===== config.mk =====
export PLATFORM = asap7
export DESIGN_NAME = keypad_scanner
export DESIGN_NICKNAME = d
export VERILOG_FILES = /design/src/rtl/keypad_pkg.sv /design/src/rtl/keypad_debounce.sv /design/src/rtl/keypad_scanner.sv
export SDC_FILE = /design/constraint.sdc
export NUM_CORES = 1
export LEC_CHECK = 0
export ABC_AREA = 0
export BUFFER_PORTS_ARGS = -buffer_cell BUFx2_ASAP7_75t_R
export CAP_MARGIN = 0
export CORE_UTILIZATION = 50
export CORNER = BC
export CTS_CLUSTER_DIAMETER = 15
export CTS_CLUSTER_SIZE = 8
export DETAILED_ROUTE_END_ITERATION = 8
export PLACE_DENSITY = 0.76
export SLEW_MARGIN = 10
export SYNTH_ARGS = -nofsm -noshare
export SYNTH_HDL_FRONTEND = slang
export SYNTH_HIERARCHICAL = 1
export SYNTH_MINIMUM_KEEP_SIZE = 0
export SYNTH_SLANG_ARGS = --single-unit

===== constraint.sdc =====
# times in ps, capacitances in fF
create_clock -name clk -period 207 [get_ports clk]
set_clock_uncertainty 5 [all_clocks]
set_input_delay 20.7 -clock clk [delete_from_list [all_inputs] [get_ports clk]]
set_output_delay 20.7 -clock clk [all_outputs]
set_load 5 [all_outputs]

===== src/rtl/keypad_pkg.sv =====
`default_nettype none
// +----------------------------------------------------------------------------+
// | keypad_pkg: key indices, key codes and the index-to-code mapping shared by  |
// | the 4x3 keypad scanner and its debounce stage.       Revision: 1.0         |
// +----------------------------------------------------------------------------+
package keypad_pkg;

  localparam int NUM_ROWS = 4;
  localparam int NUM_COLS = 3;
  localparam int NUM_KEYS = NUM_ROWS * NUM_COLS;

  // Key index = row*3 + col
  localparam int KEY_IDX_1    = 0;
  localparam int KEY_IDX_2    = 1;
  localparam int KEY_IDX_3    = 2;
  localparam int KEY_IDX_4    = 3;
  localparam int KEY_IDX_5    = 4;
  localparam int KEY_IDX_6    = 5;
  localparam int KEY_IDX_7    = 6;
  localparam int KEY_IDX_8    = 7;
  localparam int KEY_IDX_9    = 8;
  localparam int KEY_IDX_STAR = 9;
  localparam int KEY_IDX_0    = 10;
  localparam int KEY_IDX_HASH = 11;

  localparam logic [3:0] KEY_CODE_STAR = 4'hA;
  localparam logic [3:0] KEY_CODE_HASH = 4'hB;

  function automatic logic [3:0] idx_to_code(input logic [3:0] index);
    logic [3:0] code;
    code = 4'h0;
    case (index)
      4'd0, 4'd1, 4'd2, 4'd3, 4'd4,
      4'd5, 4'd6, 4'd7, 4'd8:  code = index + 4'd1;
      4'd9:                    code = KEY_CODE_STAR;
      4'd10:                   code = 4'h0;
      4'd11:                   code = KEY_CODE_HASH;
      default:                 code = 4'h0;
    endcase
    return code;
  endfunction

  function automatic logic [3:0] lowest_set_idx(input logic [NUM_KEYS-1:0] keys);
    logic [3:0] idx;
    idx = 4'd0;
    for (int i = NUM_KEYS - 1; i >= 0; i--) begin
      if (keys[i]) idx = 4'(i);
    end
    return idx;
  endfunction

endpackage : keypad_pkg
`default_nettype wire


===== src/rtl/keypad_debounce.sv =====
`default_nettype none
// +----------------------------------------------------------------------------+
// | keypad_debounce: commits a full-matrix snapshot once it has been stable for |
// | DEBOUNCE_FRAMES frames and pulses key_press on new presses. Revision: 1.0   |
// +----------------------------------------------------------------------------+
module keypad_debounce
  import keypad_pkg::*;
#(
  parameter int DEBOUNCE_FRAMES = 4
) (
  input  logic                clk,
  input  logic                rst_n,
  input  logic                frame_valid,
  input  logic [NUM_KEYS-1:0] snapshot,
  output logic [NUM_KEYS-1:0] key_state,
  output logic                key_press,
  output logic [3:0]          key_code
);

  localparam logic [3:0] MATCH_MAX = 4'(DEBOUNCE_FRAMES);

  logic [NUM_KEYS-1:0] last_snap_q, last_snap_d;
  logic [3:0]          match_cnt_q, match_cnt_d;
  logic [NUM_KEYS-1:0] key_state_q, key_state_d;
  logic                key_press_q, key_press_d;
  logic [3:0]          key_code_q,  key_code_d;
  logic [NUM_KEYS-1:0] new_keys;

  always_comb begin
    last_snap_d = last_snap_q;
    match_cnt_d = match_cnt_q;
    key_state_d = key_state_q;
    key_press_d = 1'b0;
    key_code_d  = key_code_q;
    new_keys    = '0;
    if (frame_valid) begin
      if (snapshot != last_snap_q) begin
        last_snap_d = snapshot;
        match_cnt_d = 4'd1;
      end else if (match_cnt_q < MATCH_MAX) begin
        match_cnt_d = match_cnt_q + 4'd1;
      end
      // Commit only on an actual change so a saturated, stable matrix stays quiet.
      if ((match_cnt_d == MATCH_MAX) && (last_snap_d != key_state_q)) begin
        key_state_d = last_snap_d;
        new_keys    = last_snap_d & ~key_state_q;
        if (new_keys != '0) begin
          key_press_d = 1'b1;
          key_code_d  = idx_to_code(lowest_set_idx(new_keys));
        end
      end
    end
  end

  always_ff @(posedge clk or negedge rst_n) begin
    if (!rst_n) begin
      last_snap_q <= '0;
      match_cnt_q <= 4'd0;
      key_state_q <= '0;
      key_press_q <= 1'b0;
      key_code_q  <= 4'h0;
    end else begin
      last_snap_q <= last_snap_d;
      match_cnt_q <= match_cnt_d;
      key_state_q <= key_state_d;
      key_press_q <= key_press_d;
      key_code_q  <= key_code_d;
    end
  end

  assign key_state = key_state_q;
  assign key_press = key_press_q;
  assign key_code  = key_code_q;

endmodule : keypad_debounce
`default_nettype wire


===== src/rtl/keypad_scanner.sv =====
`default_nettype none
// +----------------------------------------------------------------------------+
// | keypad_scanner: scans a 4x3 active-low key matrix column by column and      |
// | hands full-matrix snapshots to the debounce stage.       Revision: 1.0      |
// +----------------------------------------------------------------------------+
module keypad_scanner
  import keypad_pkg::*;
#(
  parameter int SCAN_DIV        = 1000,
  parameter int DEBOUNCE_FRAMES = 4
) (
  input  logic                clk,
  input  logic                rst,
  input  logic [NUM_ROWS-1:0] keypad_row,
  output logic [NUM_COLS-1:0] keypad_col,
  output logic [NUM_KEYS-1:0] key_state,
  output logic                key_press,
  output logic [3:0]          key_code,
  output logic                key0,
  output logic                key8,
  output logic                key_star
);

  localparam int                DIV_W    = $clog2(SCAN_DIV);
  localparam logic [DIV_W-1:0]  DIV_LAST = DIV_W'(SCAN_DIV - 1);
  localparam logic [1:0]        COL_LAST = 2'(NUM_COLS - 1);

  logic [NUM_ROWS-1:0] row_meta_q, row_sync_q;
  logic [NUM_ROWS-1:0] pressed;
  logic [DIV_W-1:0]    div_q, div_d;
  logic [1:0]          col_sel_q, col_sel_d;
  logic [NUM_COLS-1:0] keypad_col_q, keypad_col_d;
  logic [NUM_KEYS-1:0] snapshot_q, snapshot_d;
  logic                frame_valid_q, frame_valid_d;
  logic                slot_end;

  // Rows idle high through pull-ups, so the synchronizer resets to "nothing pressed".
  always_ff @(posedge clk or negedge rst) begin
    if (!rst) begin
      row_meta_q <= '1;
      row_sync_q <= '1;
    end else begin
      row_meta_q <= keypad_row;
      row_sync_q <= row_meta_q;
    end
  end

  assign pressed  = ~row_sync_q;
  assign slot_end = (div_q == DIV_LAST);

  always_comb begin
    div_d         = slot_end ? '0 : div_q + 1'b1;
    col_sel_d     = col_sel_q;
    snapshot_d    = snapshot_q;
    frame_valid_d = slot_end && (col_sel_q == COL_LAST);
    if (slot_end) begin
      col_sel_d = (col_sel_q == COL_LAST) ? 2'd0 : col_sel_q + 2'd1;
      for (int r = 0; r < NUM_ROWS; r++) begin
        for (int c = 0; c < NUM_COLS; c++) begin
          if (col_sel_q == 2'(c)) snapshot_d[r*NUM_COLS + c] = pressed[r];
        end
      end
    end
    // Drive follows the next column so it switches on the same edge as col_sel.
    keypad_col_d = ~(NUM_COLS'(1) << col_sel_d);
  end

  always_ff @(posedge clk or negedge rst) begin
    if (!rst) begin
      div_q         <= '0;
      col_sel_q     <= 2'd0;
      keypad_col_q  <= 3'b110;
      snapshot_q    <= '0;
      frame_valid_q <= 1'b0;
    end else begin
      div_q         <= div_d;
      col_sel_q     <= col_sel_d;
      keypad_col_q  <= keypad_col_d;
      snapshot_q    <= snapshot_d;
      frame_valid_q <= frame_valid_d;
    end
  end

  keypad_debounce #(
    .DEBOUNCE_FRAMES (DEBOUNCE_FRAMES)
  ) u_debounce (
    .clk         (clk),
    .rst_n       (rst),
    .frame_valid (frame_valid_q),
    .snapshot    (snapshot_q),
    .key_state   (key_state),
    .key_press   (key_press),
    .key_code    (key_code)
  );

  assign keypad_col = keypad_col_q;
  assign key0       = key_state[KEY_IDX_0];
  assign key8       = key_state[KEY_IDX_8];
  assign key_star   = key_state[KEY_IDX_STAR];

endmodule : keypad_scanner
`default_nettype wire


==> flow_summary.toml <==
[die]
rows = 38
dieArea_um2 = 154
io_pins = 29
die_h_um = 12.4
start_util_pct = 50.9
die_x_um = 12.4
core_region_area_um2 = 106

[yosys]
ys_seq_area_share_pct = 48.3
syn-instance-count = 361
yosysUniqueCellTypes = 39
avgSynthCellArea_um2 = 0.150
ys_ff_latch = 69
yosys_warnings = 33
synthArstFlopShare_pct = 100
synthesis.area_um2 = 54.2
synthFlopType = "DFFASRHQNx1"

[power_and_ir_drop]
power_density_nw_per_um2 = 9900
power.total_mw = 0.676
power.leakage_nw = 40.8
irDropWorstVdd_uv = 4100

[setup_path]
startpoint_type = "flop"
critPathCapture = "u_debounce/key_state[3]"
cp.required_ps = 237
crit_family = "flip-flops"
crit-reg2reg-capture = "u_debounce/key_state[3]"
arrival_ps = 251
cpPeakStageDelay_ps = 49
crit_slowest_cell = "DFFASRHQNx1"
rrSetupSlack_ps = -14
end_kind = "flop"
path_depth = 7
r2r-start = "snapshot_q[1]"
crit_chain = "INVx2 > XOR2x2 > AND4x1 > AND3x4 > OA211x2 > BUFx4f > AO21x2"
cp-startpoint = "snapshot_q[1]"
path_buf_inv = 2
reg2regPathDepth = 7
critical_path_class = "flop to flop"
cp_max_fo = 7

[clocking]
clk_latency_ps = 49
cts_sinks = 69
cts_tree = "built"
cts_root_buffer = "BUFx2"
htree_levels = 3
cts_buffers = 9
cts_max_path_buffers = 2
cts.clk_slew.worst_paths_ps = 30

[sta]
maxSlewHeadroom_pct = 77.4
finalCritPeriodShare_pct = 107
rsz0062_at_grt = "yes"
tightestPinTransition_ps = 72.2
hold_viol = 0
setup_slack_ps = -13.8
fmax_mhz = 4530
fin_crit_ps = 221
slew_viol_final = 0
setup_violations = 15

[route]
wl_m2_um = 371
dr.first_iter.drc_count = 84
post-route-drc-count = 0
wl_m4_um = 97
ant_nets = 0
dr.pass1.iters = 2
viasPerCell = 6.50
wl_per_cell_um = 1.72
wirelength_um = 1040
m3_length_um = 550
num_vias = 3943

[grt]
grt_max_degree = 41
grt_use_total_pct = 8.63
grt_pass1_vias = 3560
globalRouteOverflowTotal = 0
grt_first_pass_wirelength_um = 1680

[final_layout]
syn2layout_area_growth_pct = 26.0
nFillCells = 529
seq_area_um2 = 26.2
drive_gt1_share_pct = 38.8
mostFrequentLayoutCells = "DFFASRHQNx1, TIEHIx1, BUFx3, BUFx2, INVx1"
post-route-util_pct = 64.2
final_cell_count_no_fill = 607
n_antenna_cell = 0
finalNetCount = 532
multi_input_area_um2 = 22.9
final_area_um2 = 68.3

[place]
io_buffers = 28
dpl_cell_area_um2 = 64.1
placed_cells = 565
dp_hpwl_um = 754
place_congestion = 0.558

[min_path]
min_path_type = "input port to flop"

[flow_run]
maxCapViolations = 0

[run_status]
status = "complete, but fails checks"
violations = "setup timing"
worst min-delay path by stage:
stage                       start             to  slack [ps]  cells after the start
floorplan                     rst  keypad_col[1]         -10                      0
global placement    keypad_row[0]  row_meta_q[0]          17                      1
detailed placement  keypad_row[3]  row_meta_q[3]          17                      1
CTS                 keypad_row[3]  row_meta_q[3]           9                      5
global route        keypad_row[2]  row_meta_q[2]           6                      5
finish              keypad_row[2]  row_meta_q[2]          10                      5
per-layer routing:
layer | track usage (%) | share of wire, % | vias to the layer above
M1 | - | - | 1472
M2 | 19.2 | 36 | 2194
M3 | 17.9 | 53 | 248
M4 | 2.11 | 9.3 | 29
M5 | 2.99 | 2.3 | 0
M6 | 0 | 0 | 0
M7 | 0 | 0 | -
worst register-to-register path, stage delays in order (launching register included):
cell         delay [ps]
DFFASRHQNx1          49
INVx2                16
XOR2x2               29
AND4x1               23
AND3x4               21
OA211x2              27
BUFx4f               20
AO21x2               18
through the flow:
step | worst slack [ps] | TNS, ps | hold WS, ps
2_1_floorplan | -24.5 | -257 | -10.1
3_3_place_gp | -9.78 | -111 | 16.8
4_1_cts | -9.11 | -111 | 8.87
6_report | -13.8 | -165 | 10.2
3_5_place_dp | -12.0 | -155 | 16.8
5_1_grt | -16.5 | -218 | 6.27
repair_timing:
action | CTS | global route
gates resized for setup | 9 | 6
cloned | 0 | 1
setup buffers | 3 | 2
pin swaps | 5 | 1
endpoints found under the hold margin | 23 | 0
setup endpoints to repair | 16 | 22
hold buffers | 20 | 0
kinds of logic after synthesis:
family / Yosys count / synth area share, %
buffers and inverters: 79 / 9.42
AOI/OAI and AO/OA: 85 / 17.4
and+or+nand+nor: 110 / 20.0
other: 2 / 0.162
xor gates and xnor gates: 16 / 4.74
DFF: 69 / 48.3
synth_stat cells (2+ instances only):
library cell | n | area share [%]
AND2x2 | 9 | 1.5
AND3x1 | 10 | 1.6
AND4x1 | 14 | 2.6
AND5x1 | 6 | 1.3
AO21x1 | 28 | 4.5
AO21x2 | 13 | 2.4
AO22x1 | 6 | 1.5
AO32x1 | 2 | 0.43
AOI21x1 | 4 | 0.86
AOI22x1 | 3 | 0.81
BUFx2 | 12 | 1.6
BUFx3 | 4 | 0.65
BUFx4f | 4 | 0.86
BUFx6f | 6 | 1.6
DFFASRHQNx1 | 69 | 48
INVx1 | 52 | 4.2
NAND2x1 | 18 | 2.9
NOR2x1 | 29 | 4.7
NOR3x1 | 3 | 0.89
OA211x2 | 8 | 1.7
OA21x2 | 7 | 1.3
OAI21x1 | 5 | 1.1
OAI22x1 | 6 | 1.6
OR3x1 | 5 | 0.81
OR3x2 | 4 | 0.75
OR4x1 | 5 | 0.94
OR5x1 | 2 | 0.43
TIEHIx1 | 2 | 0.16
XNOR2x2 | 2 | 0.59
XOR2x2 | 14 | 4.1
registers in the layout (all words and copies together), names as in the netlist:
signal	count
frame_valid_q	1
u_debounce/last_snap_q	12
u_debounce/key_code	4
row_meta_q	4
snapshot_q	12
div_q	10
u_debounce/key_press	1
keypad_col	3
u_debounce/key_state	12
u_debounce/match_cnt_q	4
col_sel_q	2
row_sync_q	4
power breakdown:
group	internal [mW]	switching (mW)	total (mW)	leakage, nW
Clock	0.141	0.201	0.342	1.20
Combinational	0.00913	0.0256	0.0347	32.4
Sequential	0.297	0.00199	0.299	7.18
cell type report:
cell class                 count  area share [%]
timing repair buffer         114            14.2
inverter                      52            3.55
tie                           69            4.42
sequential                    69            38.3
clock buffer                  11            1.64
tap                           76            3.25
multi-input combinational    211            33.6
clock inverter                 5           0.982
No activity file was read; power rests on OpenSTA's default activity.
